Note: the PDK is modified. The flow below ran on IHP SG13G2 with a modified .lib file, in which the cells' delays, pin capacitances and power were randomly rescaled. The results are therefore not those of the original IHP SG13G2. The other PDK files (.lef, .gds, wire RC) are unchanged.

### config.mk
export PLATFORM = ihp-sg13g2
export DESIGN_NAME = dup_tx_serializer_flat
export DESIGN_NICKNAME = d
export VERILOG_FILES = /design/src/rtl/dup_tx_pkg.sv /design/src/rtl/dup_tx_serializer_if.sv /design/src/rtl/dup_crc16.sv /design/src/rtl/dup_tx_serializer.sv /design/src/flat_wrapper.sv
export SDC_FILE = /design/constraint.sdc
export NUM_CORES = 1
export LEC_CHECK = 0
export BUFFER_PORTS_ARGS = -buffer_cell sg13g2_buf_2
export CAP_MARGIN = 0
export CORE_MARGIN = 17
export CORE_UTILIZATION = 25
export DETAILED_ROUTE_END_ITERATION = 8
export LIB_FILES = /design/modified/sg13g2_stdcell_typ_1p20V_25C.lib
export SYNTH_ARGS = -nofsm -noshare
export SYNTH_HDL_FRONTEND = slang
export SYNTH_HIERARCHICAL = 1
export SYNTH_SLANG_ARGS = --single-unit
### constraint.sdc
create_clock -name clk -period 2.7 [get_ports clk]
set_clock_uncertainty 0.2 [all_clocks]
set_input_delay 0.27 -clock clk [delete_from_list [all_inputs] [get_ports clk]]
set_output_delay 0.27 -clock clk [all_outputs]
set_load 0.02 [all_outputs]
### src/rtl/dup_tx_pkg.sv
// Shared types and constants for the DUP11 bit-oriented transmitter/receiver.
package dup_tx_pkg;

    localparam int unsigned DATAW    = 8;
    localparam int unsigned CRCW     = 16;
    localparam int unsigned BITCNTW  = 4;
    localparam int unsigned ONESW    = 3;
    localparam int unsigned STUFFRUN = 5;

    localparam logic [DATAW-1:0] FLAGCHAR  = 8'h7E;
    localparam logic [DATAW-1:0] ABORTCHAR = 8'hFF;

    localparam logic [CRCW-1:0] CRCPOLY_DEF   = 16'h8408;
    localparam logic [CRCW-1:0] CRCPRESET_DEF = 16'hFFFF;

    typedef enum logic [2:0] {
        IDLE,
        FLAG,
        DATA,
        CRC,
        CLOSE,
        ABORT
    } txState_t;

endpackage

### src/rtl/dup_tx_serializer_if.sv
// TXDBUF register-file side of the transmit serializer.
interface dup_tx_serializer_if import dup_tx_pkg::*; ();

    logic             txLOAD;
    logic [DATAW-1:0] dupTXDAT;
    logic             dupTXSOM;
    logic             dupTXEOM;
    logic             dupTXABRT;
    logic             dupTXDONE;
    logic             dupTXCRC;

    modport master (
        output txLOAD, dupTXDAT, dupTXSOM, dupTXEOM, dupTXABRT,
        input  dupTXDONE, dupTXCRC
    );

    modport slave (
        input  txLOAD, dupTXDAT, dupTXSOM, dupTXEOM, dupTXABRT,
        output dupTXDONE, dupTXCRC
    );

endinterface

### src/rtl/dup_crc16.sv
// Bit-serial reflected CRC-16 with synchronous preset; shared by TX and RX.
module dup_crc16
    import dup_tx_pkg::*;
#(
    parameter logic [CRCW-1:0] POLY   = CRCPOLY_DEF,
    parameter logic [CRCW-1:0] PRESET = CRCPRESET_DEF
) (
    input  logic            clk,
    input  logic            rst,
    input  logic            init,
    input  logic            enable,
    input  logic            dataBit,
    output logic [CRCW-1:0] crc
);

    logic [CRCW-1:0] crcNxt;
    logic            feedback;

    // LSB-first shift with conditional polynomial fold; preset wins over update
    always_comb begin
        crcNxt   = crc;
        feedback = crc[0] ^ dataBit;
        if (init) begin
            crcNxt = PRESET;
        end else if (enable) begin
            crcNxt = {1'b0, crc[CRCW-1:1]} ^ (feedback ? POLY : '0);
        end
    end

    // CRC register
    always_ff @(posedge clk or posedge rst) begin
        if (rst) begin
            crc <= PRESET;
        end else begin
            crc <= crcNxt;
        end
    end

endmodule

### src/rtl/dup_tx_serializer.sv
// DUP11 HDLC/SDLC transmit serializer: flags, zero stuffing, CRC-CCITT, aborts.
module dup_tx_serializer
    import dup_tx_pkg::*;
#(
    parameter logic [CRCW-1:0] CRCPRESET = CRCPRESET_DEF,
    parameter logic [CRCW-1:0] CRCPOLY   = CRCPOLY_DEF
) (
    input  logic                clk,
    input  logic                rst,
    input  logic                dupINIT,
    input  logic                txENABLE,
    input  logic                txCLKEN,
    dup_tx_serializer_if.slave  txb,
    output logic                txSDO,
    output logic                txACTIVE,
    output logic                txUNDER
);

    txState_t            state, stateNxt;
    logic [DATAW-1:0]    shReg, shRegNxt;
    logic [BITCNTW-1:0]  bitCnt, bitCntNxt;
    logic [ONESW-1:0]    onesCnt, onesCntNxt;
    logic                sdoNxt, underNxt, activeNxt;
    logic                txDone, doneNxt;
    logic [DATAW-1:0]    pendDat, pendDatNxt;
    logic                pendSom, pendSomNxt;
    logic                pendEom, pendEomNxt;
    logic                pendAbrt, pendAbrtNxt;

    logic                crcPreset, crcEn, crcBit;
    logic [CRCW-1:0]     crcOut;
    logic                unitLast, stuffState, stuffNow, taken;
    logic [BITCNTW-1:0]  nextIdx;

    dup_crc16 #(
        .POLY   (CRCPOLY),
        .PRESET (CRCPRESET)
    ) u_crc (
        .clk     (clk),
        .rst     (rst),
        .init    (dupINIT | crcPreset),
        .enable  (crcEn),
        .dataBit (crcBit),
        .crc     (crcOut)
    );

    assign txb.dupTXDONE = txDone;
    assign txb.dupTXCRC  = crcOut[0];

    // Next-state, bit selection, stuffing and TXDBUF handshake
    always_comb begin
        stateNxt    = state;
        shRegNxt    = shReg;
        bitCntNxt   = bitCnt;
        onesCntNxt  = onesCnt;
        sdoNxt      = txSDO;
        underNxt    = 1'b0;
        doneNxt     = txDone;
        pendDatNxt  = pendDat;
        pendSomNxt  = pendSom;
        pendEomNxt  = pendEom;
        pendAbrtNxt = pendAbrt;
        crcPreset   = 1'b0;
        crcEn       = 1'b0;
        crcBit      = 1'b0;
        taken       = 1'b0;

        nextIdx    = bitCnt + BITCNTW'(1);
        unitLast   = (state == CRC) ? (bitCnt == BITCNTW'(15)) : (bitCnt == BITCNTW'(7));
        stuffState = (state == DATA) || (state == CRC);
        stuffNow   = stuffState && (onesCnt == ONESW'(STUFFRUN));

        if (txCLKEN) begin
            if (stuffNow) begin
                // inserted zero; shift register and bit counter stall
                sdoNxt = 1'b0;
            end else if ((state == IDLE) || unitLast) begin
                bitCntNxt = '0;
                if (state == CRC) begin
                    // CRC is always followed by the closing flag
                    stateNxt = CLOSE;
                    shRegNxt = FLAGCHAR;
                    sdoNxt   = FLAGCHAR[0];
                end else if (!txENABLE) begin
                    stateNxt = IDLE;
                    sdoNxt   = 1'b1;
                end else if (!txDone) begin
                    taken = 1'b1;
                    if (pendAbrt) begin
                        stateNxt = ABORT;
                        shRegNxt = ABORTCHAR;
                        sdoNxt   = ABORTCHAR[0];
                    end else if (pendEom) begin
                        stateNxt = CRC;
                        sdoNxt   = ~crcOut[0];
                    end else if (pendSom) begin
                        stateNxt  = FLAG;
                        shRegNxt  = FLAGCHAR;
                        sdoNxt    = FLAGCHAR[0];
                        crcPreset = 1'b1;
                    end else begin
                        stateNxt = DATA;
                        shRegNxt = pendDat;
                        sdoNxt   = pendDat[0];
                        crcEn    = 1'b1;
                        crcBit   = pendDat[0];
                    end
                end else begin
                    case (state)
                        FLAG: begin
                            shRegNxt = FLAGCHAR;
                            sdoNxt   = FLAGCHAR[0];
                        end
                        DATA: begin
                            stateNxt = ABORT;
                            shRegNxt = ABORTCHAR;
                            sdoNxt   = ABORTCHAR[0];
                            underNxt = 1'b1;
                        end
                        default: begin
                            stateNxt = IDLE;
                            sdoNxt   = 1'b1;
                        end
                    endcase
                end
            end else begin
                bitCntNxt = nextIdx;
                if (state == CRC) begin
                    sdoNxt = ~crcOut[nextIdx];
                end else begin
                    shRegNxt = {1'b0, shReg[DATAW-1:1]};
                    sdoNxt   = shReg[1];
                end
                if (state == DATA) begin
                    crcEn  = 1'b1;
                    crcBit = shReg[1];
                end
            end

            // ones run only tracked while stuffing applies; a run carries DATA->CRC
            if (!stuffNow && ((stateNxt == DATA) || (stateNxt == CRC)) && sdoNxt) begin
                onesCntNxt = onesCnt + ONESW'(1);
            end else begin
                onesCntNxt = '0;
            end
        end

        if (taken) begin
            doneNxt = 1'b1;
        end
        if (txb.txLOAD) begin
            doneNxt     = 1'b0;
            pendDatNxt  = txb.dupTXDAT;
            pendSomNxt  = txb.dupTXSOM;
            pendEomNxt  = txb.dupTXEOM;
            pendAbrtNxt = txb.dupTXABRT;
        end

        activeNxt = (stateNxt != IDLE);
    end

    // State and datapath registers; dupINIT behaves as a synchronous reset
    always_ff @(posedge clk or posedge rst) begin
        if (rst) begin
            state    <= IDLE;
            shReg    <= '0;
            bitCnt   <= '0;
            onesCnt  <= '0;
            txSDO    <= 1'b1;
            txUNDER  <= 1'b0;
            txACTIVE <= 1'b0;
            txDone   <= 1'b1;
            pendDat  <= '0;
            pendSom  <= 1'b0;
            pendEom  <= 1'b0;
            pendAbrt <= 1'b0;
        end else if (dupINIT) begin
            state    <= IDLE;
            shReg    <= '0;
            bitCnt   <= '0;
            onesCnt  <= '0;
            txSDO    <= 1'b1;
            txUNDER  <= 1'b0;
            txACTIVE <= 1'b0;
            txDone   <= 1'b1;
            pendDat  <= '0;
            pendSom  <= 1'b0;
            pendEom  <= 1'b0;
            pendAbrt <= 1'b0;
        end else begin
            state    <= stateNxt;
            shReg    <= shRegNxt;
            bitCnt   <= bitCntNxt;
            onesCnt  <= onesCntNxt;
            txSDO    <= sdoNxt;
            txUNDER  <= underNxt;
            txACTIVE <= activeNxt;
            txDone   <= doneNxt;
            pendDat  <= pendDatNxt;
            pendSom  <= pendSomNxt;
            pendEom  <= pendEomNxt;
            pendAbrt <= pendAbrtNxt;
        end
    end

endmodule

### src/flat_wrapper.sv
// flat-port wrapper written by rule: the top's interface ports become plain ports
module dup_tx_serializer_flat import dup_tx_pkg::*;
#(
    parameter logic [CRCW-1:0] CRCPRESET = CRCPRESET_DEF,
    parameter logic [CRCW-1:0] CRCPOLY   = CRCPOLY_DEF
)
  (clk, rst, dupINIT, txENABLE, txCLKEN, txSDO, txACTIVE, txUNDER, txb_txLOAD, txb_dupTXDAT, txb_dupTXSOM, txb_dupTXEOM, txb_dupTXABRT, txb_dupTXDONE, txb_dupTXCRC);
  dup_tx_serializer_if txb_i ();
  input  logic clk;
  input  logic rst;
  input  logic dupINIT;
  input  logic txENABLE;
  input  logic txCLKEN;
  output logic txSDO;
  output logic txACTIVE;
  output logic txUNDER;
  input wire logic [$bits(txb_i.txLOAD)-1:0] txb_txLOAD;
  input wire logic [$bits(txb_i.dupTXDAT)-1:0] txb_dupTXDAT;
  input wire logic [$bits(txb_i.dupTXSOM)-1:0] txb_dupTXSOM;
  input wire logic [$bits(txb_i.dupTXEOM)-1:0] txb_dupTXEOM;
  input wire logic [$bits(txb_i.dupTXABRT)-1:0] txb_dupTXABRT;
  output wire logic [$bits(txb_i.dupTXDONE)-1:0] txb_dupTXDONE;
  output wire logic [$bits(txb_i.dupTXCRC)-1:0] txb_dupTXCRC;
  assign txb_i.txLOAD = txb_txLOAD;
  assign txb_i.dupTXDAT = txb_dupTXDAT;
  assign txb_i.dupTXSOM = txb_dupTXSOM;
  assign txb_i.dupTXEOM = txb_dupTXEOM;
  assign txb_i.dupTXABRT = txb_dupTXABRT;
  assign txb_dupTXDONE = txb_i.dupTXDONE;
  assign txb_dupTXCRC = txb_i.dupTXCRC;
  dup_tx_serializer #(.CRCPRESET(CRCPRESET), .CRCPOLY(CRCPOLY)) u_core (.clk(clk), .rst(rst), .dupINIT(dupINIT), .txENABLE(txENABLE), .txCLKEN(txCLKEN), .txb(txb_i), .txSDO(txSDO), .txACTIVE(txACTIVE), .txUNDER(txUNDER));
endmodule
### ihp-sg13g2_excerpts/config.mk
# Some lines of ihp-sg13g2/config.mk
# A value set with ?= is a default, which the design's own settings replace.
export DONT_USE_CELLS += \
sg13g2_lgcp_1 \
sg13g2_sighold \
sg13g2_slgcp_1 \
sg13g2_dfrbp_2
export IO_PLACER_V ?= Metal2
export IO_PLACER_H ?= Metal3
export CORE_MARGIN ?= 17.5
export PLACE_DENSITY ?= 0.65
export MIN_ROUTING_LAYER    ?= Metal2
export MAX_ROUTING_LAYER    ?= Metal5
### ihp-sg13g2_excerpts/tech.lef
# Some lines of ihp-sg13g2/lef/sg13g2_tech.lef
LAYER Metal2
  TYPE ROUTING ;
  DIRECTION VERTICAL ;
  PITCH 0.48 ;
  WIDTH 0.20 ;
END Metal2
LAYER Metal3
  TYPE ROUTING ;
  DIRECTION HORIZONTAL ;
  PITCH 0.42 ;
  WIDTH 0.20 ;
END Metal3
LAYER Metal4
  TYPE ROUTING ;
  DIRECTION VERTICAL ;
  PITCH 0.48 ;
  WIDTH 0.20 ;
END Metal4
LAYER Metal5
  TYPE ROUTING ;
  DIRECTION HORIZONTAL ;
  PITCH 0.42 ;
  WIDTH 0.20 ;
END Metal5
# Some lines of ihp-sg13g2/lef/sg13g2_stdcell.lef
SITE CoreSite
  CLASS CORE ;
  SIZE 0.48 BY 3.78 ;
END CoreSite
### ihp-sg13g2_excerpts/setRC.tcl
# Some lines of ihp-sg13g2/setRC.tcl
# Resistance in kohm and capacitance in pF, per um of wire. Final timing uses extracted values instead.
set_layer_rc -layer Metal2 -resistance 2.53519E-03 -capacitance 1.69121E-04
set_layer_rc -layer Metal3 -resistance 1.54329E-03 -capacitance 1.82832E-04
set_layer_rc -layer Metal4 -resistance 6.31424E-04 -capacitance 1.66454E-04
set_layer_rc -layer Metal5 -resistance 6.84051E-04 -capacitance 8.57431E-05
set_wire_rc -signal -resistance 2.07259E-03 -capacitance 1.73072E-04
set_wire_rc -clock -resistance 2.48603E-03 -capacitance 1.44812E-04
### ihp-sg13g2_excerpts/modified/cells.lib
/* Modified .lib (not the original IHP SG13G2 values) */
/* Excerpt of the modified library that the flow read. Cells: for some kinds of gate, the type with
   the most total area after synthesis of run 1. Some cells of the worst setup path after layout of
   run 1 are included. Some of that path's arcs have their delay table, with only the index points
   near the path's slews and loads. Where several tables fit an arc's edges, the slowest sets its
   delay; tables that set no delay on this path are left out. The other tables are samples, cut to
   their first index points. Everything else is left out. */
/* /design/modified/sg13g2_stdcell_typ_1p20V_25C.lib (modified) */
library (sg13g2_stdcell_typ_1p20V_25C) {
  delay_model : table_lookup;
  capacitive_load_unit (1,pf);
  leakage_power_unit : "1pW";
  time_unit : "1ns";
  voltage_unit : "1V";
  nom_voltage : 1.2;
  power_lut_template (POWER_7x7ds1) {
    variable_1 : input_transition_time;
    variable_2 : total_output_net_capacitance;
  }
  lu_table_template (TIMING_DELAY_7x7ds1) {
    variable_1 : input_net_transition;
    variable_2 : total_output_net_capacitance;
  }
  power_lut_template (passive_POWER_7x1ds1) {
    variable_1 : input_transition_time;
  }
  cell (sg13g2_a21o_1) {
    area : 12.7008;
    pin (X) {
      direction : "output";
      function : "((A1*A2)+B1)";
      timing () {
        related_pin : "A1";
        timing_sense : positive_unate;
        timing_type : combinational;
        when : "!B1";
        cell_rise (TIMING_DELAY_7x7ds1) {
          index_1 ("0.3294, 0.6408, 1.263");
          index_2 ("0.0234, 0.039, 0.0648");
          values ( \
            "0.21237, 0.249518, 0.309949", \
            "0.261096, 0.297888, 0.357928", \
            "0.332276, 0.369159, 0.428901" \
          );
        }
      }
    }
    pin (A1) {
      direction : "input";
      capacitance : 0.00277193;
    }
    pin (A2) {
      direction : "input";
      capacitance : 0.00286349;
    }
    pin (B1) {
      direction : "input";
      capacitance : 0.00268426;
    }
  }
  cell (sg13g2_a21oi_1) {
    area : 9.072;
    cell_leakage_power : 167.136;
    pin (Y) {
      direction : "output";
      function : "!((A1*A2)+B1)";
      timing () {
        related_pin : "A2";
        timing_sense : negative_unate;
        timing_type : combinational;
        cell_fall (TIMING_DELAY_7x7ds1) {
          index_1 ("0.0186, 0.0966, 0.174");
          index_2 ("0.001, 0.0234");
          values ( \
            "0.0367302, 0.116124", \
            "0.0609212, 0.14749", \
            "0.076823, 0.174655" \
          );
        }
      }
      internal_power () {
        related_pin : "B1";
        rise_power (POWER_7x7ds1) {
          index_1 ("0.0186, 0.0966, 0.174");
          index_2 ("0.001, 0.0234, 0.039");
          values ( \
            "0.00229297, 0.00275047, 0.00270826", \
            "0.00223219, 0.00249601, 0.00254512", \
            "0.00238965, 0.00241774, 0.00247858" \
          );
        }
      }
    }
    pin (A1) {
      direction : "input";
      capacitance : 0.0030742;
    }
    pin (A2) {
      direction : "input";
      capacitance : 0.00311048;
    }
    pin (B1) {
      direction : "input";
      capacitance : 0.00293586;
    }
  }
  cell (sg13g2_and3_1) {
    area : 12.7008;
    cell_leakage_power : 193.594;
    pin (X) {
      direction : "output";
      function : "(A*B*C)";
      timing () {
        related_pin : "C";
        timing_sense : positive_unate;
        timing_type : combinational;
        cell_rise (TIMING_DELAY_7x7ds1) {
          index_1 ("0.0186, 0.0966, 0.174, 0.3294");
          index_2 ("0.001, 0.0234");
          values ( \
            "0.111203, 0.19259", \
            "0.14256, 0.224652", \
            "0.165001, 0.248668", \
            "0.199238, 0.286132" \
          );
        }
      }
    }
    pin (A) {
      direction : "input";
      capacitance : 0.00294144;
    }
    pin (B) {
      direction : "input";
      capacitance : 0.00291672;
    }
    pin (C) {
      direction : "input";
      capacitance : 0.00292608;
    }
  }
  cell (sg13g2_buf_1) {
    area : 7.2576;
    cell_leakage_power : 118.039;
    pin (X) {
      direction : "output";
      function : "A";
      timing () {
        related_pin : "A";
        timing_sense : positive_unate;
        timing_type : combinational;
        cell_rise (TIMING_DELAY_7x7ds1) {
          index_1 ("0.0966, 0.174");
          index_2 ("0.001, 0.0234, 0.039");
          values ( \
            "0.0564225, 0.101475, 0.131155", \
            "0.0705758, 0.11613, 0.145753" \
          );
        }
      }
    }
    pin (A) {
      direction : "input";
      capacitance : 0.00203705;
    }
  }
  cell (sg13g2_dfrbpq_1) {
    area : 48.9888;
    cell_leakage_power : 638.145;
    pin (Q) {
      direction : "output";
      function : "IQ";
      timing () {
        related_pin : "CLK";
        timing_sense : non_unate;
        timing_type : rising_edge;
        cell_rise (TIMING_DELAY_7x7ds1) {
          index_1 ("0.0186, 0.0966, 0.174");
          index_2 ("0.001, 0.0234, 0.039");
          values ( \
            "0.171943, 0.243712, 0.291359", \
            "0.213271, 0.285672, 0.333447", \
            "0.241507, 0.313775, 0.361538" \
          );
        }
      }
    }
    pin (CLK) {
      direction : "input";
      capacitance : 0.00365598;
      internal_power () {
        rise_power (passive_POWER_7x1ds1) {
          index_1 ("0.0186, 0.0966");
          values ( \
            "0.0125934, 0.012153" \
          );
        }
      }
    }
    pin (D) {
      direction : "input";
      capacitance : 0.0018739;
    }
    pin (RESET_B) {
      direction : "input";
      capacitance : 0.00671439;
    }
    ff (IQ,IQN) {
      clear : "RESET_B'";
      clocked_on : "CLK";
      next_state : "D";
    }
  }
  cell (sg13g2_inv_1) {
    area : 5.4432;
    cell_leakage_power : 94.5048;
    pin (Y) {
      direction : "output";
      function : "!(A)";
      timing () {
        related_pin : "A";
        timing_sense : negative_unate;
        timing_type : combinational;
        cell_rise (TIMING_DELAY_7x7ds1) {
          index_1 ("0.0186, 0.0966");
          index_2 ("0.001, 0.0234, 0.039");
          values ( \
            "0.0166574, 0.0687665, 0.103791", \
            "0.0322651, 0.103177, 0.139597" \
          );
        }
      }
    }
    pin (A) {
      direction : "input";
      capacitance : 0.00321154;
    }
  }
  cell (sg13g2_mux2_1) {
    area : 18.144;
    cell_leakage_power : 261.119;
    pin (X) {
      direction : "output";
      function : "(!S*A0)+(S*A1)";
      timing () {
        related_pin : "A0";
        timing_sense : positive_unate;
        timing_type : combinational;
        cell_rise (TIMING_DELAY_7x7ds1) {
          index_1 ("0.0186, 0.0966");
          index_2 ("0.001, 0.0234, 0.039");
          values ( \
            "0.0653205, 0.123709, 0.160411", \
            "0.0946831, 0.153347, 0.190128" \
          );
        }
      }
    }
    pin (A0) {
      direction : "input";
      capacitance : 0.00286397;
    }
    pin (A1) {
      direction : "input";
      capacitance : 0.00297115;
    }
    pin (S) {
      direction : "input";
      capacitance : 0.00520182;
    }
  }
  cell (sg13g2_nand2_1) {
    area : 7.2576;
    cell_leakage_power : 82.8705;
    pin (Y) {
      direction : "output";
      function : "!(A*B)";
      timing () {
        related_pin : "A";
        timing_sense : negative_unate;
        timing_type : combinational;
        cell_rise (TIMING_DELAY_7x7ds1) {
          index_1 ("0.0186, 0.0966");
          index_2 ("0.001, 0.0234, 0.039");
          values ( \
            "0.0154482, 0.059065, 0.0884653", \
            "0.0297198, 0.0880688, 0.118518" \
          );
        }
      }
      internal_power () {
        related_pin : "B";
        rise_power (POWER_7x7ds1) {
          index_1 ("0.0186, 0.0966");
          index_2 ("0.001, 0.0234");
          values ( \
            "0.00262787, 0.00282663", \
            "0.00242235, 0.00264324" \
          );
        }
      }
    }
    pin (A) {
      direction : "input";
      capacitance : 0.00317452;
    }
    pin (B) {
      direction : "input";
      capacitance : 0.00327593;
    }
  }
  cell (sg13g2_nor2_1) {
    area : 7.2576;
    cell_leakage_power : 79.6066;
    pin (Y) {
      direction : "output";
      function : "!(A+B)";
    }
    pin (A) {
      direction : "input";
      capacitance : 0.00285824;
    }
    pin (B) {
      direction : "input";
      capacitance : 0.00274392;
    }
  }
  cell (sg13g2_nor4_1) {
    area : 10.8864;
    pin (Y) {
      direction : "output";
      function : "!(A+B+C+D)";
      timing () {
        related_pin : "C";
        timing_sense : negative_unate;
        timing_type : combinational;
        cell_rise (TIMING_DELAY_7x7ds1) {
          index_1 ("0.0966, 0.174, 0.3294");
          index_2 ("0.001, 0.0234");
          values ( \
            "0.130076, 0.417714", \
            "0.148245, 0.443909", \
            "0.174691, 0.49674" \
          );
        }
      }
    }
    pin (A) {
      direction : "input";
      capacitance : 0.00280754;
    }
    pin (B) {
      direction : "input";
      capacitance : 0.00282282;
    }
    pin (C) {
      direction : "input";
      capacitance : 0.00279399;
    }
    pin (D) {
      direction : "input";
      capacitance : 0.00266263;
    }
  }
  cell (sg13g2_o21ai_1) {
    area : 9.072;
    cell_leakage_power : 135.505;
    pin (Y) {
      direction : "output";
      function : "!((A1+A2)*B1)";
      timing () {
        related_pin : "A1";
        timing_sense : negative_unate;
        timing_type : combinational;
        cell_rise (TIMING_DELAY_7x7ds1) {
          index_1 ("0.0186, 0.0966, 0.174");
          index_2 ("0.001, 0.0234, 0.039");
          values ( \
            "0.0441154, 0.147594, 0.218449", \
            "0.0629299, 0.168981, 0.240024", \
            "0.0751634, 0.187285, 0.258587" \
          );
        }
      }
    }
    pin (A1) {
      direction : "input";
      capacitance : 0.00350641;
    }
    pin (A2) {
      direction : "input";
      capacitance : 0.00347422;
    }
    pin (B1) {
      direction : "input";
      capacitance : 0.00333802;
    }
  }
  cell (sg13g2_or4_1) {
    area : 14.5152;
    cell_leakage_power : 148.931;
    pin (X) {
      direction : "output";
      function : "(A+B+C+D)";
      timing () {
        related_pin : "A";
        timing_sense : positive_unate;
        timing_type : combinational;
        cell_rise (TIMING_DELAY_7x7ds1) {
          index_1 ("0.0186, 0.0966");
          index_2 ("0.001, 0.0234");
          values ( \
            "0.058093, 0.117984", \
            "0.0951418, 0.154901" \
          );
        }
      }
    }
    pin (A) {
      direction : "input";
      capacitance : 0.00302778;
    }
    pin (B) {
      direction : "input";
      capacitance : 0.00292167;
    }
    pin (C) {
      direction : "input";
      capacitance : 0.00288334;
    }
    pin (D) {
      direction : "input";
      capacitance : 0.00278728;
    }
  }
  cell (sg13g2_xnor2_1) {
    area : 14.5152;
    cell_leakage_power : 231.773;
    pin (Y) {
      direction : "output";
      function : "!(A^B)";
      timing () {
        related_pin : "A";
        timing_sense : non_unate;
        timing_type : combinational;
        cell_rise (TIMING_DELAY_7x7ds1) {
          index_1 ("0.0186, 0.0966, 0.174");
          index_2 ("0.001, 0.0234");
          values ( \
            "0.0451488, 0.154724", \
            "0.0680084, 0.181424", \
            "0.0822092, 0.204485" \
          );
        }
      }
    }
    pin (A) {
      direction : "input";
      capacitance : 0.00730833;
    }
    pin (B) {
      direction : "input";
      capacitance : 0.0066148;
    }
  }
}
# results with the modified .lib
=== Word level (Yosys, flattened, before mapping) ===
Index checks and enable logic that the tools add are counted.

* Word-level logic and storage cells: 152
* Bits of input ports: 17
* Bits in registers: 49
* Output and inout bits: 5

* Add/subtract/negate cells: 2
* Equality and inequality tests: 13
* Bitwise logic cells: 5
* Order comparisons: 1
* Multiplexer cells: 103
* Reduce and logical (&&, ||, !) cells: 15

{| class="wikitable"
|+ Operators with widths
! operator !! number
|-
| 8-bit 2-to-1 mux || 13
|-
| 1-bit 2-to-1 mux || 66
|-
| 16-bit 2-to-1 mux || 3
|-
| 3-bit 2-to-1 mux || 13
|-
| 4-bit 2-to-1 mux || 4
|-
| 8-bit case mux with 2 select lines || 1
|-
| 15-bit by 16-bit XOR with 16-bit output || 1
|-
| 3-bit by 2-bit equality test with 1-bit output, second input constant || 4
|-
| 6-bit by 5-bit != test with 1-bit output, second input constant || 1
|-
| 6-bit != test, second input constant || 1
|-
| 3-bit case mux with 2 select lines || 1
|-
| 6-bit AND reduction || 1
|-
| 2-bit nonzero test || 3
|-
| 3-bit nonzero test || 2
|-
| 4-bit by 5-bit less-than comparator with 1-bit output, second input constant || 1
|-
| 4-bit by 1-bit adder with 4-bit output, second input constant || 1
|-
| 1-bit binary-select mux with 4-bit select || 1
|-
| 4-bit by 3-bit equality test with 1-bit output, second input constant || 1
|-
| 4-bit equality test, second input constant || 1
|-
| 4-bit by 3-bit != test with 1-bit output, second input constant || 1
|-
| 3-bit by 1-bit adder with 3-bit output, second input constant || 1
|-
| 3-bit by 1-bit equality test with 1-bit output, second input constant || 1
|-
| 3-bit equality test, second input constant || 1
|-
| 1-bit logical AND || 3
|-
| other kinds (10) || 13
|}

=== Longest topological paths before layout ===
Gate-level depths: netlist of run 1.

* Word-level depth: 16
* Depth in mapped cells: 10
* Mapped depth without buffers: 8

=== By module ===
The synthesis of run 1 kept the hierarchy.

{| class="wikitable"
|+ Modules (own cells, without submodules)
! module !! times used !! area an instance (um^2) !! sequential area each (um^2) !! cells each
|-
| dup_tx_serializer || 1 || 3,661.3 || 1,567.6 || 253
|-
| dup_crc16 || 1 || 1,355.4 || 783.8 || 87
|}

=== Least setup slack after synthesis of run 1 ===
No wires, ideal clock.

* Kind: register to register
* Start point: reg u_core.bitCnt[1]
* End point: reg u_core.onesCnt[0]
* Clock period less this slack: 1.401 ns
* Cell stages (with the launch flop): 10
* Library setup time: 0.134 ns
* Data required time: 2.366 ns
* Buffers on the path: 3
* Arrival: 1.066 ns
* Setup slack: 1.299 ns
* Cells stage by stage: dfrbpq_1 buf_2 and3_1 buf_2 a21o_1 buf_4 mux2_1 nor4_2 nand3_1 o21ai_1

* Cells in the longest elaborated chain, start to end: 13

{| class="wikitable"
|+ RTL lines
! item !! RTL line !! source
|-
| start, declared || dup_tx_serializer.sv:21 || <nowiki>logic [BITCNTW-1:0] bitCnt, bitCntNxt;</nowiki>
|-
| start signal, assigned || dup_tx_serializer.sv:193 || <nowiki>bitCnt <= bitCntNxt;</nowiki>
|-
| parallel branches: the longest is 9 deep, another holds 4-bit by 1-bit adder with 4-bit output || -- ||
|-
| 1-bit logical AND (*) || dup_tx_serializer.sv:141 || <nowiki>if (!stuffNow && ((stateNxt == DATA) || (stateNxt == CRC)) && sdoNxt) begin</nowiki>
|-
| 3-bit 2-to-1 mux (*) || dup_tx_serializer.sv:141 ||
|-
| 3-bit 2-to-1 mux (*) || dup_tx_serializer.sv:73 || <nowiki>if (txCLKEN) begin</nowiki>
|-
| 3-bit 2-to-1 mux (*) || dup_tx_serializer.sv:177 || <nowiki>end else if (dupINIT) begin</nowiki>
|-
| end signal, assigned || dup_tx_serializer.sv:194 || <nowiki>onesCnt <= onesCntNxt;</nowiki>
|-
| end, declared || dup_tx_serializer.sv:22 || <nowiki>logic [ONESW-1:0] onesCnt, onesCntNxt;</nowiki>
|}

Every way passes the cells marked *. The select of a mux whose other input is x is not followed.
A chain may end at the register's enable or synchronous reset.

=== Final worst setup path of run 1 ===
* Start point: reg u_core.bitCnt[2]
* End point: reg u_core.u_crc.crc[11]

* Cells in the longest elaborated chain, start to end: 8

{| class="wikitable"
|+ RTL lines
! item !! RTL line !! source
|-
| 4-bit by 3-bit equality test with 1-bit output or 4-bit equality test (tied branches) || dup_tx_serializer.sv:69 || <nowiki>unitLast = (state == CRC) ? (bitCnt == BITCNTW'(15)) : (bitCnt == BITCNTW'(7));</nowiki>
|-
| 1-bit 2-to-1 mux (*) || dup_tx_serializer.sv:69 ||
|-
| 1-bit logical OR (*) || dup_tx_serializer.sv:77 || <nowiki>end else if ((state == IDLE) || unitLast) begin</nowiki>
|-
| 1-bit 2-to-1 mux || dup_tx_serializer.sv:77 ||
|-
| 1-bit 2-to-1 mux || dup_tx_serializer.sv:74 || <nowiki>if (stuffNow) begin</nowiki>
|-
| 1-bit 2-to-1 mux || dup_tx_serializer.sv:73 ||
|-
| 1-bit OR || dup_tx_serializer.sv:41 || <nowiki>.init (dupINIT | crcPreset),</nowiki>
|-
| 16-bit 2-to-1 mux or 2-bit nonzero test (tied branches) || -- ||
|-
| end signal, assigned || dup_crc16.sv:35 || <nowiki>crc <= crcNxt;</nowiki>
|-
| end, declared || dup_crc16.sv:13 || <nowiki>output logic [CRCW-1:0] crc</nowiki>
|}

Every way passes the cells marked *; elsewhere a longest branch is shown, timed or not.

=== Cells and area after synthesis of run 1, for the excerpt's cell types ===
{| class="wikitable"
|+ Cells by type
! cell !! number !! total area (um^2)
|-
| dfrbpq_1 || 48 || 2,351.5
|-
| a21oi_1 || 46 || 417.3
|-
| nand2_1 || 52 || 377.4
|-
| o21ai_1 || 19 || 172.4
|-
| inv_1 || 30 || 163.3
|-
| xnor2_1 || 9 || 130.6
|-
| nor2_1 || 17 || 123.4
|-
| mux2_1 || 5 || 90.7
|-
| buf_1 || 10 || 72.6
|-
| a21o_1 || 3 || 38.1
|-
| and3_1 || 3 || 38.1
|-
| or4_1 || 1 || 14.5
|-
| nor4_1 || 1 || 10.9
|-
| types not in the excerpt (18) || 96 || 1,015.9
|-
| all cells || 340 || 5,016.6
|}

=== Cell delays on the worst setup path of the routed design of run 1 ===
Loads are pin plus wire capacitance. Wire resistance can move a delay away from a plain table lookup.

* Kind: register to register
* Clock arrival at the launching flip-flop: 0.1079 ns

{| class="wikitable"
|+ Arcs
! cell !! timing arc !! edges !! input wire delay (ns) !! input slew (ns) !! load capacitance (pF) !! cell delay (ns)
|-
| dfrbpq_1 || CLK -> Q || rise -> rise || 0.0000 || 0.0199 || 0.0214 || 0.2379
|-
| and3_1 || C -> X || rise -> rise || 0.0002 || 0.1035 || 0.0221 || 0.2219
|-
| a21oi_1 || A2 -> Y || rise -> fall || 0.0003 || 0.1135 || 0.0188 || 0.1349
|-
| nor4_1 || C -> Y || fall -> rise || 0.0002 || 0.1146 || 0.0184 || 0.3586
|-
| a21o_1 || A1 -> X || rise -> rise || 0.0002 || 0.3834 || 0.0375 || 0.2538
|-
| buf_1 || A -> X || rise -> rise || 0.0011 || 0.1359 || 0.0371 || 0.1345
|-
| a21oi_1 || B1 -> Y || rise -> fall || 0.0008 || 0.1066 || 0.0045 || 0.0486
|}

* Arrival: 1.5009 ns
* Data required time: 2.4768 ns
* Setup slack: 0.9759 ns

# results with the modified .lib
==> impl_results.md, run 1 <==
- DP Wirelength: 7.02 mm
- GRT Total Usage: 0.0406
- Hold Path End: u_core/pendDat[6]
- Clk slew on worst S/H paths: 20 ps
- Most frequent cell after synthesis: nand2_1
- Synth Cell Area: 5020 um^2
- Mapped Cells: 340
- Fmax: 0.580 GHz
- Worst hold path type: reg -> reg
- Filler cell count: 1318
- Layout area overhead: 7.99%
- Synth cell count leaders: nand2_1 (52), dfrbpq_1 (48), a21oi_1 (46)
- Num CTS Buffers: 9
- Yosys top cell area share: 0.469
- Yosys warnings: 5
- Worst Path Buf+Inv: 1
- IO Pins: 22
- Number of distinct library cells after synthesis: 31
- Reg2Reg Setup Slack: 980 ps
- Max IR drop VDD: 7.26 mV
- Post-cts hold buffer count: 0
- First-pass GRT wire length: 14.8 mm
- Hold Path Origin: u_core/pendDat[6]
- CP Max Fanout: 8
- Routed Antenna Nets: 0
- Design Area, Final: 5420 um^2
- Multi-input logic area: 2330 um^2
- Share of cells above drive strength 1: 0.0904
- Flops & latches, synth: 48
- Pins Over Slew Limit: 0
- Setup TNS: 0 ps
- FF-to-FF path depth: 6
- Average routed wire per standard cell: 23.5 um
- Period utilization: 0.639
- Net count, final: 395
- LEAKAGE: 1570 nW
- Core ar.: 19200 um^2
- Routed wire length: 8.82 mm
- Register area share after synthesis: 0.469
- Main synth FF type: dfrbpq_1
- Die H: 176 um
- CP Launch Type: flip-flop
- Crit path cell chain: and3_1 > a21oi_1 > nor4_1 > a21o_1 > buf_1 > a21oi_1
- Slowest stage delay, CP: 360 ps
- Setup violators final: 0
- Net Count, Synth: 357
- Die area: 30900 um^2
- Vias in the first global route: 2504
- RSZ-0062 raised after global routing: no
- WP data arrival: 1500 ps
- Latest clock arrival within the worst-skew pair: 110 ps
- H-tree levels: 3
- CP endpoint kind: flip-flop
- Placed cell area: 5210 um^2
- Slew @ Worst Pin: 418 ps
- Sequential cell area: 2350 um^2
- CTS max path bufs: 2
- Most used cell, CP: a21oi_1
- Final hold vios: 0
- Iteration-0 DRC Markers: 133
- Critical path's slowest cell: nor4_1
- Antenna violations before repair: 0
- CTS tree: done
- DRC errors left: 0
- Setup bufs post-CTS: 0
- Area contributors post-synth: dfrbpq_1 (47%), a21oi_1 (8.3%), nand2_1 (7.5%), nand2b_1 (6.7%), o21ai_1 (3.4%)
- # Taps: 0
- Min Tclk post-route: 1720 ps
- CTS Sinks: 48
- Critical R2R Capture: u_core/u_crc/crc[11]
- Initial Util: 0.261
- Die W: 176 um
- Vias per inst: 6.18
- Cell Pwr Density: 324 nW/um^2
- Syn avg cell area: 14.8 um^2
- Vias: 2324
- Crit path from: u_core/bitCnt[2]
- Largest net degree at the start of global routing: 9
- Antenna Cells: 0
- Gpl congestion: 0.463
- Slew headroom: 0.833
- Overflow after GRT: 0
- R2r startpoint: u_core/bitCnt[2]
- Worst EP required: 2480 ps
- Status: finished, final reports clean
- PortBufs: 21
- CP delay by family, top: simple AND/OR/NAND/NOR gates
- Pre-antenna DRT Iters: 4
- Max-fanout violation count: 0
- Critical path class: reg -> reg
- Synth area leader: dfrbpq_1
- Clock root buffer master: buf_8
- Post-cts resize count: 0
- Core Rows: 36
- Hold path cells: 2
- Maxcap violations: 0
through the flow:
| stage | util | total power [mW] | hold WS (ps) | setup WS, ps | std cells |
|---|---|---|---|---|---|
| detailed placement | 0.271 | 1.32 | 90.4 | 1020 | 367 |
| CTS | 0.282 | 1.77 | 89.6 | 997 | 376 |
| global placement | 0.271 | 1.32 | 87.7 | 998 | 367 |
| global route | 0.282 | 1.82 | 85.5 | 864 | 376 |
| finish | 0.282 | 1.76 | 94.5 | 976 | 376 |
| floorplan | - | 1.28 | 76.9 | 1300 | 340 |
cell families (layout without fill, tap and decap cells):
group | after synthesis | count (layout) | synth area share
AND/OR/NAND/NOR | 154 | 154 | 0.270
AO/OA/AOI/OAI | 75 | 75 | 0.142
flip-flops | 48 | 48 | 0.469
buffers and inverters | 48 | 84 | 0.0676
XOR/XNOR | 9 | 9 | 0.0260
multiplexers | 6 | 6 | 0.0257
layer usage:
metal	share of wire	vias up	wire length (um)	track usage
Metal4	0.022	2	194	0
Metal5	0.0042	-	37	0
Metal3	0.46	31	4020	0.0664
Metal2	0.52	1050	4570	0.0997
Metal1	-	1241	-	-
worst max-delay path by stage:
stage | end | slack (ps) | depth (start not counted)
floorplan | u_core/onesCnt[0] | 1300 | 9
global placement | u_core/u_crc/crc[11] | 1000 | 6
detailed placement | u_core/u_crc/crc[11] | 1020 | 6
CTS | u_core/u_crc/crc[11] | 1000 | 6
global route | u_core/u_crc/crc[6] | 860 | 6
finish | u_core/u_crc/crc[11] | 980 | 6
worst min-delay path, delay by kind of cell (launching register included):
kind               cells  cell delay, ps
DFF                    1             190
AOI/OAI and AO/OA      1              40
and+or+nand+nor        1              20
report_power, final:
part | switching, mW | internal [mW]
Clock | 0.186 | 0.256
Sequential | 0.0140 | 1.14
Combinational | 0.0908 | 0.0679
flip-flops by register name (all words and copies together) (netlist names):
name / cells
u_core/bitCnt: 4
u_core/onesCnt: 3
u_core/pendAbrt: 1
u_core/pendDat: 8
u_core/pendEom: 1
u_core/pendSom: 1
u_core/shReg: 7
u_core/state: 3
u_core/txACTIVE: 1
u_core/txSDO: 1
u_core/txUNDER: 1
u_core/txb.dupTXDONE: 1
u_core/u_crc/crc: 16
layout make-up:
cell class,count,area share
repair buffers,45,0.0673
clock buffers,9,0.0392
inverters,30,0.0301
flip-flops and latches,48,0.434
multi-input cells,244,0.429
cells in the final DEF (no fill, tap or decap):
cell type / n
nand2_1: 52
dfrbpq_1: 48
a21oi_1: 46
nand2b_1: 37
inv_1: 30
buf_1: 24
buf_2: 21
o21ai_1: 19
nor2_1: 17
nand3_1: 15
buf_8: 9
xnor2_1: 9
nor2b_1: 7
a22oi_1: 5
mux2_1: 5
nand4_1: 5
nor3_1: 4
and3_1: 3
nand3b_1: 3
a21o_1: 3
and4_1: 2
and2_1: 2
a221oi_1: 2
nor4_2: 2
and2_2: 1
nor3_2: 1
nor4_1: 1
mux4_1: 1
or2_1: 1
or4_1: 1
Note: power is estimated with default switching activity, not from simulation.
==> run 2: changes to the inputs <==
==> constraint.sdc (replaced) <==
create_clock -name clk -period 1.74 [get_ports clk]
set_clock_uncertainty 0.2 [all_clocks]
set_input_delay 0.174 -clock clk [delete_from_list [all_inputs] [get_ports clk]]
set_output_delay 0.174 -clock clk [all_outputs]
set_load 0.02 [all_outputs]
# results with the modified .lib
==> run 2 against run 1 <==
  * Routed wire length rose by 2.8%
  * Critical path depth rose by 3
  * Count of clock-buffer cells in the layout did not move
  * Non-clock buffer count rose by 24
  * Fmax rose by 6.7%
  * Highest routed layer is now Metal4
  * Register-to-register slack got worse by 850 ps
  * Critical path type unchanged
  * Die area did not move
==> impl_results.md, run 2 (synthesized netlist as in run 1, its figures left out) <==
- Core Rows: 36 (unchanged)
- Filler cell count: 1301 (-1.3%)
- IO Pins: 22 (unchanged)
- Max-fanout violation count: 0 (unchanged)
- First-pass GRT wire length: 14.9 mm (+1.1%)
- Clock root buffer master: buf_8
- Core ar.: 19200 um^2 (unchanged)
- Most frequent cells in the layout: nand2_1 (52), dfrbpq_1 (48), a21oi_1 (46)
- RSZ-0062 raised after global routing: no
- Clk slew on worst S/H paths: 20 ps (about the same)
- Setup bufs post-CTS: 0 (unchanged)
- Die H: 176 um (unchanged)
- Most used cell, CP: a21oi_1
- Slowest stage delay, CP: 240 ps (-120 ps)
- Antenna Cells: 0 (unchanged)
- Initial Util: 0.261 (unchanged)
- Largest regs: u_core/u_crc/crc (16), u_core/pendDat (8), u_core/shReg (7)
- Critical R2R Capture: u_core/u_crc/crc[7]
- Combinational power share: 0.099 (+0.009)
- CTS tree: done
- DP Wirelength: 6.87 mm (-2.1%)
- Crit path from: u_core/bitCnt[2]
- Share of cells above drive strength 1: 0.0950 (+0.00457)
- Crit path cell chain: and3_1 > a21oi_1 > nor2_1 > nand3_1 > a21oi_1 > buf_2 > buf_1 > nand2_1 > a21oi_1
- Fmax: 0.619 GHz (+6.7%)
- Net count, final: 419 (+6.1%)
- Vias per inst: 6.08 (-1.6%)
- Vias: 2432 (+4.6%)
- CP Launch Type: flip-flop
- Most common cell after layout, fill and taps aside: nand2_1
- Reg with most FFs: u_core/u_crc/crc
- CTS max path bufs: 2 (unchanged)
- Worst EP required: 1510 ps (-970 ps)
- Pint: 2.30 mW (+57%)
- CP delay by family, top: simple AND/OR/NAND/NOR gates
- DRC errors left: 0 (unchanged)
- R2r startpoint: u_core/bitCnt[2]
- Die W: 176 um (unchanged)
- Pins Over Slew Limit: 0 (unchanged)
- Max IR drop VDD: 6.55 mV (-9.7%)
- Vias in the first global route: 2574 (+2.8%)
- Latest clock arrival within the worst-skew pair: 110 ps (about the same)
- Seq pwr share: 0.647 (-0.010)
- # Taps: 0 (unchanged)
- Worst hold path type: in -> reg
- Critical path class: reg -> reg
- CTS Sinks: 48 (unchanged)
- CP Max Fanout: 8 (unchanged)
- Status: finished, final reports clean
- CP endpoint kind: flip-flop
- Final hold vios: 0 (unchanged)
- Min Tclk post-route: 1620 ps (-108 ps)
- FF-to-FF path depth: 9 (+3)
- Switching power of the nets: 468 uW (+61%)
- Fin worst setup slack: 124 ps (-852 ps)
- Cell Pwr Density: 485 nW/um^2 (+49%)
- Slew @ Worst Pin: 248 ps (-170 ps)
- Slew headroom: 0.901 (+0.0678)
- Placed cell area: 5300 um^2 (+1.8%)
- WP data arrival: 1390 ps (-110 ps)
- Design Area, Final: 5710 um^2 (+5.4%)
- Maxcap violations: 0 (unchanged)
- Average routed wire per standard cell: 22.7 um (-3.3%)
- Setup TNS: 0 ps (unchanged)
- Critical path's slowest cell: dfrbpq_1
- Clk pwr share: 0.254 (+0.002)
- H-tree levels: 3 (unchanged)
- Critical path destination: u_core/u_crc/crc[7]
- Layout Utilization: 0.297 (+0.0151)
- Reg2Reg Setup Slack: 120 ps (-850 ps)
- Antenna violations before repair: 0 (unchanged)
- Largest net degree at the start of global routing: 9 (unchanged)
- GRT Total Usage: 0.0416 (+0.000957)
- Setup violators final: 0 (unchanged)
- LEAKAGE: 1540 nW (-1.6%)
- Switching portion of total power: 0.169 (+0.00389)
- Iteration-0 DRC Markers: 114 (-14%)
- Overflow after GRT: 0 (unchanged)
- Num CTS Buffers: 9 (unchanged)
- Routed wire length: 9.07 mm (+2.8%)
- Routed Antenna Nets: 0 (unchanged)
- Die area: 30900 um^2 (unchanged)
- Largest register FFs: 16 (unchanged)
- Pre-CTS WS: 169 ps (-853 ps)
- Gpl congestion: 0.467 (+0.80%)
- Period utilization: 0.929 (+0.290)
- Worst Path Buf+Inv: 2 (+1)
- Stages on worst setup path: 9 (+3)
- Layout area overhead: 13.8%
- PortBufs: 21 (unchanged)
- Pre-antenna DRT Iters: 4 (unchanged)
## run 2: cell count changes in the layout (fill, tap and decap cells not counted), sizes merged
cell         change
dlygate4sd3     +12
buf             +12
## run 2: power groups by stage
stage	combinational [mW]	sequential (mW)	clock [mW]
final	0.274	1.79	0.702
after global routing	0.300	1.79	0.760
after CTS	0.271	1.79	0.721
after detailed placement	0.255	1.80	0
after global placement	0.251	1.80	0
after floorplan	0.189	1.80	0
## run 2: cell type report
cell class	count	area, um^2	area share
repair buffers	69	655	0.115
inverters	30	163	0.0286
multi-input cells	244	2330	0.408
flip-flops and latches	48	2350	0.412
clock buffers	9	212	0.0372
## run 2: per-layer routing
layer / GRT usage / up-vias / routed length, um
Metal4: 0 / 0 / 169
Metal3: 0.0701 / 48 / 4270
Metal2: 0.0993 / 1094 / 4630
Metal5: 0 / - / 0
Metal1: - / 1290 / -
## run 2: tightest hold or removal path: stages
cell and delay, ps:
buf_2 50, nand2_1 30, a21oi_1 40
## run 2: how the worst min path moves through the flow
stage,depth (start not counted),slack [ps],end,start
5_1_grt,3,10,u_core/pendDat[5],txb_txLOAD
3_5_place_dp,2,90,u_core/pendDat[4],u_core/pendDat[4]
6_report,3,20,u_core/pendDat[5],txb_txLOAD
2_1_floorplan,1,40,u_core/state[0],dupINIT
4_1_cts,3,2,u_core/pendAbrt,txb_dupTXABRT
3_3_place_gp,2,90,u_core/pendDat[4],u_core/pendDat[4]
## run 2: timing repair
action | CTS | global route
endpoints found under the hold margin | 13 | 1
resized for setup | 0 | 0
hold buffers | 11 | 1
## run 2: stage by stage
stage / cells / hold slack (ps) / power (mW)
2_1_floorplan: 340 / 35.6 / 1.98
3_3_place_gp: 379 / 85.2 / 2.05
3_5_place_dp: 379 / 89.9 / 2.06
4_1_cts: 399 / 1.78 / 2.78
5_1_grt: 400 / 14.3 / 2.85
6_report: 400 / 22.2 / 2.77
==> run 3: changes to the inputs <==
--- a/config.mk
+++ b/config.mk
@@ -11,7 +11,7 @@
 export CORE_UTILIZATION = 25
 export DETAILED_ROUTE_END_ITERATION = 8
 export LIB_FILES = /design/modified/sg13g2_stdcell_typ_1p20V_25C.lib
+export MAX_ROUTING_LAYER = Metal4
 export SYNTH_ARGS = -nofsm -noshare
 export SYNTH_HDL_FRONTEND = slang
-export SYNTH_HIERARCHICAL = 1
 export SYNTH_SLANG_ARGS = --single-unit
# results with the modified .lib
==> run 3 against run 2 <==
  * Count of clock-buffer cells in the layout unchanged
  * Sequential cell count unchanged
  * Combinational power up 12%
  * Synthesized cell count down 4.7%
  * Largest cell class is now multi-input combinational cells
  * Routed wire length up 3.3%
  * First-iteration DRC count up 62%
  * Hold slack worse by 14 ps
  * Clock power down 2%
  * Highest routed layer unchanged
  * Synthesized area up 1.0%
==> impl_results.md, run 3 <==
- Vias: 2487 (+2.3%)
- Initial Util: 0.255 (-0.00622)
- RSZ-0062 raised after global routing: no
- Routed wire length: 9.37 mm (+3.3%)
- Synth Cell Area: 5070 um^2 (+1.0%)
- Critical path destination: u_core.u_crc.crc[9]
- PortBufs: 21 (unchanged)
- Antenna Cells: 0 (unchanged)
- Die W: 176 um (+0.41%)
- Switching portion of total power: 0.174 (+0.00447)
- Area contributors post-synth: dfrbpq_1 (46%), nand2_1 (5.4%), a21oi_1 (4.3%), o21ai_1 (4.3%), a21o_1 (4.3%)
- Cell Pwr Density: 493 nW/um^2 (+1.6%)
- Register area share after synthesis: 0.464 (-0.00470)
- Setup TNS: 0 ps (unchanged)
- Clock root buffer master: buf_8
- DRC errors left: 0 (unchanged)
- # Taps: 0 (unchanged)
- Net Count, Synth: 341 (-4.5%)
- Net count, final: 400 (-4.5%)
- Setup violators final: 0 (unchanged)
- Combinational power share: 0.109 (+0.010)
- Simple-Gate Fraction of Synth Area: 0.247 (-0.0231)
- Max IR drop VDD: 3.17 mV (-52%)
- Latest clock arrival within the worst-skew pair: 110 ps (about the same)
- Pins Over Slew Limit: 0 (unchanged)
- Most frequent cells in the layout: dfrbpq_1 (48), nand2_1 (38), buf_1 (32)
- CTS tree: done
- Main synth FF type: dfrbpq_1
- WP data arrival: 1370 ps (-20 ps)
- Yosys top cell area share: 0.464 (-0.00470)
- Maxcap violations: 0 (unchanged)
- Num CTS Buffers: 9 (unchanged)
- Slew headroom: 0.869 (-0.0320)
- Antenna violations before repair: 0 (unchanged)
- Clk pwr share: 0.244 (-0.010)
- FF-to-FF path depth: 7 (-2)
- DP Wirelength: 7.16 mm (+4.2%)
- Max-fanout violation count: 0 (unchanged)
- Gpl congestion: 0.574 (+23%)
- Post-synthesis compound-gate area fraction: 0.163 (+0.0211)
- Hold_ws: 8.23 ps (-14.0 ps)
- Number of distinct library cells after synthesis: 32 (+3.2%)
- Design Area, Final: 5750 um^2 (+0.67%)
- CTS max path bufs: 2 (unchanged)
- Period utilization: 0.913 (-0.0157)
- Synth cell count leaders: dfrbpq_1 (48), nand2_1 (38), a21oi_1 (24), o21ai_1 (24), nor2_1 (22)
- LEAKAGE: 1610 nW (+4.5%)
- Main combinational cell family by area after synthesis: simple AND/OR/NAND/NOR gates
- Critical path class: reg -> reg
- Multiplexer share of the synthesized area: 0.0476 (+0.0219)
- Die area: 31100 um^2 (+0.82%)
- Share of cells above drive strength 1: 0.0997 (+0.00474)
- Syn avg cell area: 15.6 um^2 (+6.0%)
- Min Tclk post-route: 1590 ps (-27.3 ps)
- CP Launch Type: flip-flop
- CTS Sinks: 48 (unchanged)
- Reg2Reg Setup Slack: 150 ps (+30 ps)
- Mapped Cells: 324 (-4.7%)
- Worst hold path type: in -> reg
- Slew @ Worst Pin: 328 ps (+80.3 ps)
- First-pass GRT wire length: 15.4 mm (+3.0%)
- H-tree levels: 3 (unchanged)
- CP Max Fanout: 6 (-2)
- Setup bufs post-CTS: 0 (unchanged)
- R2r startpoint: u_core.onesCnt[0]
- IO Pins: 22 (unchanged)
- Fmax: 0.629 GHz (+1.7%)
- Vias in the first global route: 2546 (-1.1%)
- Overflow after GRT: 0 (unchanged)
- CP endpoint kind: flip-flop
- Iteration-0 DRC Markers: 185 (+62%)
- Flops & latches, synth: 48 (unchanged)
- Xor/xnor share of the synthesized area: 0.0258 (-0.000261)
- Switching power of the nets: 492 uW (+5.0%)
- Vias per inst: 6.53 (+7.4%)
- Core ar.: 19900 um^2 (+3.5%)
- Layout area overhead: 13.4%
- Largest regs: u_core.u_crc.crc (16), u_core.pendDat (8), u_core.shReg (7)
- Pint: 2.34 mW (+1.8%)
- Crit path from: u_core.onesCnt[0]
- Largest net degree at the start of global routing: 9 (unchanged)
- Core Rows: 37 (+2.8%)
- Status: finished, final reports clean
- Seq pwr share: 0.647 (about the same)
- Placed cell area: 5350 um^2 (+1.0%)
- Routed Antenna Nets: 0 (unchanged)
- Reg with most FFs: u_core.u_crc.crc
- Worst EP required: 1530 ps (+20 ps)
- Final hold vios: 0 (unchanged)
- Average routed wire per standard cell: 24.6 um (+8.4%)
- Pre-antenna DRT Iters: 4 (unchanged)
- Most common cell after layout, fill and taps aside: dfrbpq_1
- Most frequent cell after synthesis: dfrbpq_1
- Die H: 176 um (+0.41%)
- Clk slew on worst S/H paths: 20 ps (about the same)
- Largest register FFs: 16 (unchanged)
- Yosys warnings: 1 (-4)
- GRT Total Usage: 0.0592 (+0.0176)
- Critical R2R Capture: u_core.u_crc.crc[9]
- Synth area leader: dfrbpq_1
==> run 3: cell types whose count changed after synthesis, sizes merged, moves of 4 or more <==
cell,previous run,this run
nand4,5,1
nand2,52,38
a21o,3,17
nor3,5,19
a221oi,2,7
and2,3,18
nand2b,37,7
nor2,17,22
inv,30,19
a21oi,46,26
o21ai,19,24
==> run 3: metal layers <==
| metal | global-route usage | vias up | wire length (um) |
|---|---|---|---|
| Metal1 | - | 1280 | - |
| Metal5 | - | - | 0 |
| Metal4 | 0 | 0 | 311 |
| Metal3 | 0.0691 | 67 | 4260 |
| Metal2 | 0.106 | 1140 | 4790 |
==> run 3: cell type report <==
cell class / count / area (um^2)
Fill cell: 1358 / 14100
Multi-Input combinational cell: 238 / 2450
Sequential cell: 48 / 2350
Timing Repair Buffer: 67 / 630
Clock buffer: 9 / 212
Inverter: 19 / 103
==> run 3: repair_timing <==
item	CTS	global route
gates resized for setup	0	0
endpoints found under the hold margin	10	0
endpoints found under the setup margin	0	0
hold buffers	11	0
==> run 3: kinds of logic after synthesis <==
family	count (synthesis)
xor+xnor	9
compound gates	78
simple gates	141
mux	10
flops	48
buf+inv	38
==> run 3: per-stage QoR <==
| stage | instances | power [mW] | util | worst slack, ps |
|---|---|---|---|---|
| detailed placement | 361 | 2.13 | 0.269 | 179 |
| global placement | 361 | 2.13 | 0.269 | 195 |
| finish | 381 | 2.83 | 0.289 | 151 |
| floorplan | 324 | 2.05 | - | 225 |
| CTS | 381 | 2.85 | 0.289 | 168 |
| global route | 381 | 2.92 | 0.289 | 50.4 |
==> run 3: worst min path at each step <==
stage,start,to,slack (ps),depth (start not counted)
2_1_floorplan,txb_dupTXDAT[6],u_core.pendDat[6],70,2
3_3_place_gp,u_core.pendDat[3],u_core.pendDat[3],90,2
3_5_place_dp,u_core.pendDat[5],u_core.pendDat[5],90,2
4_1_cts,txb_dupTXSOM,u_core.pendSom,4,3
5_1_grt,txb_dupTXSOM,u_core.pendSom,7,3
6_report,txb_dupTXSOM,u_core.pendSom,8,3
==> run 3: power groups by stage <==
stage	clock network, mW	registers (mW)	logic, mW
detailed placement	0	1.84	0.289
global placement	0	1.84	0.287
CTS	0.707	1.83	0.306
global route	0.746	1.84	0.342
floorplan	0	1.83	0.217
finish	0.691	1.83	0.307
==> run 3: critical path, cell delays in order (launching register included) <==
cell,delay [ps]
dfrbpq_1,260
nand3b_1,110
o21ai_1,190
nor3_1,110
a221oi_1,290
buf_2,130
and2_1,100
a21o_1,60
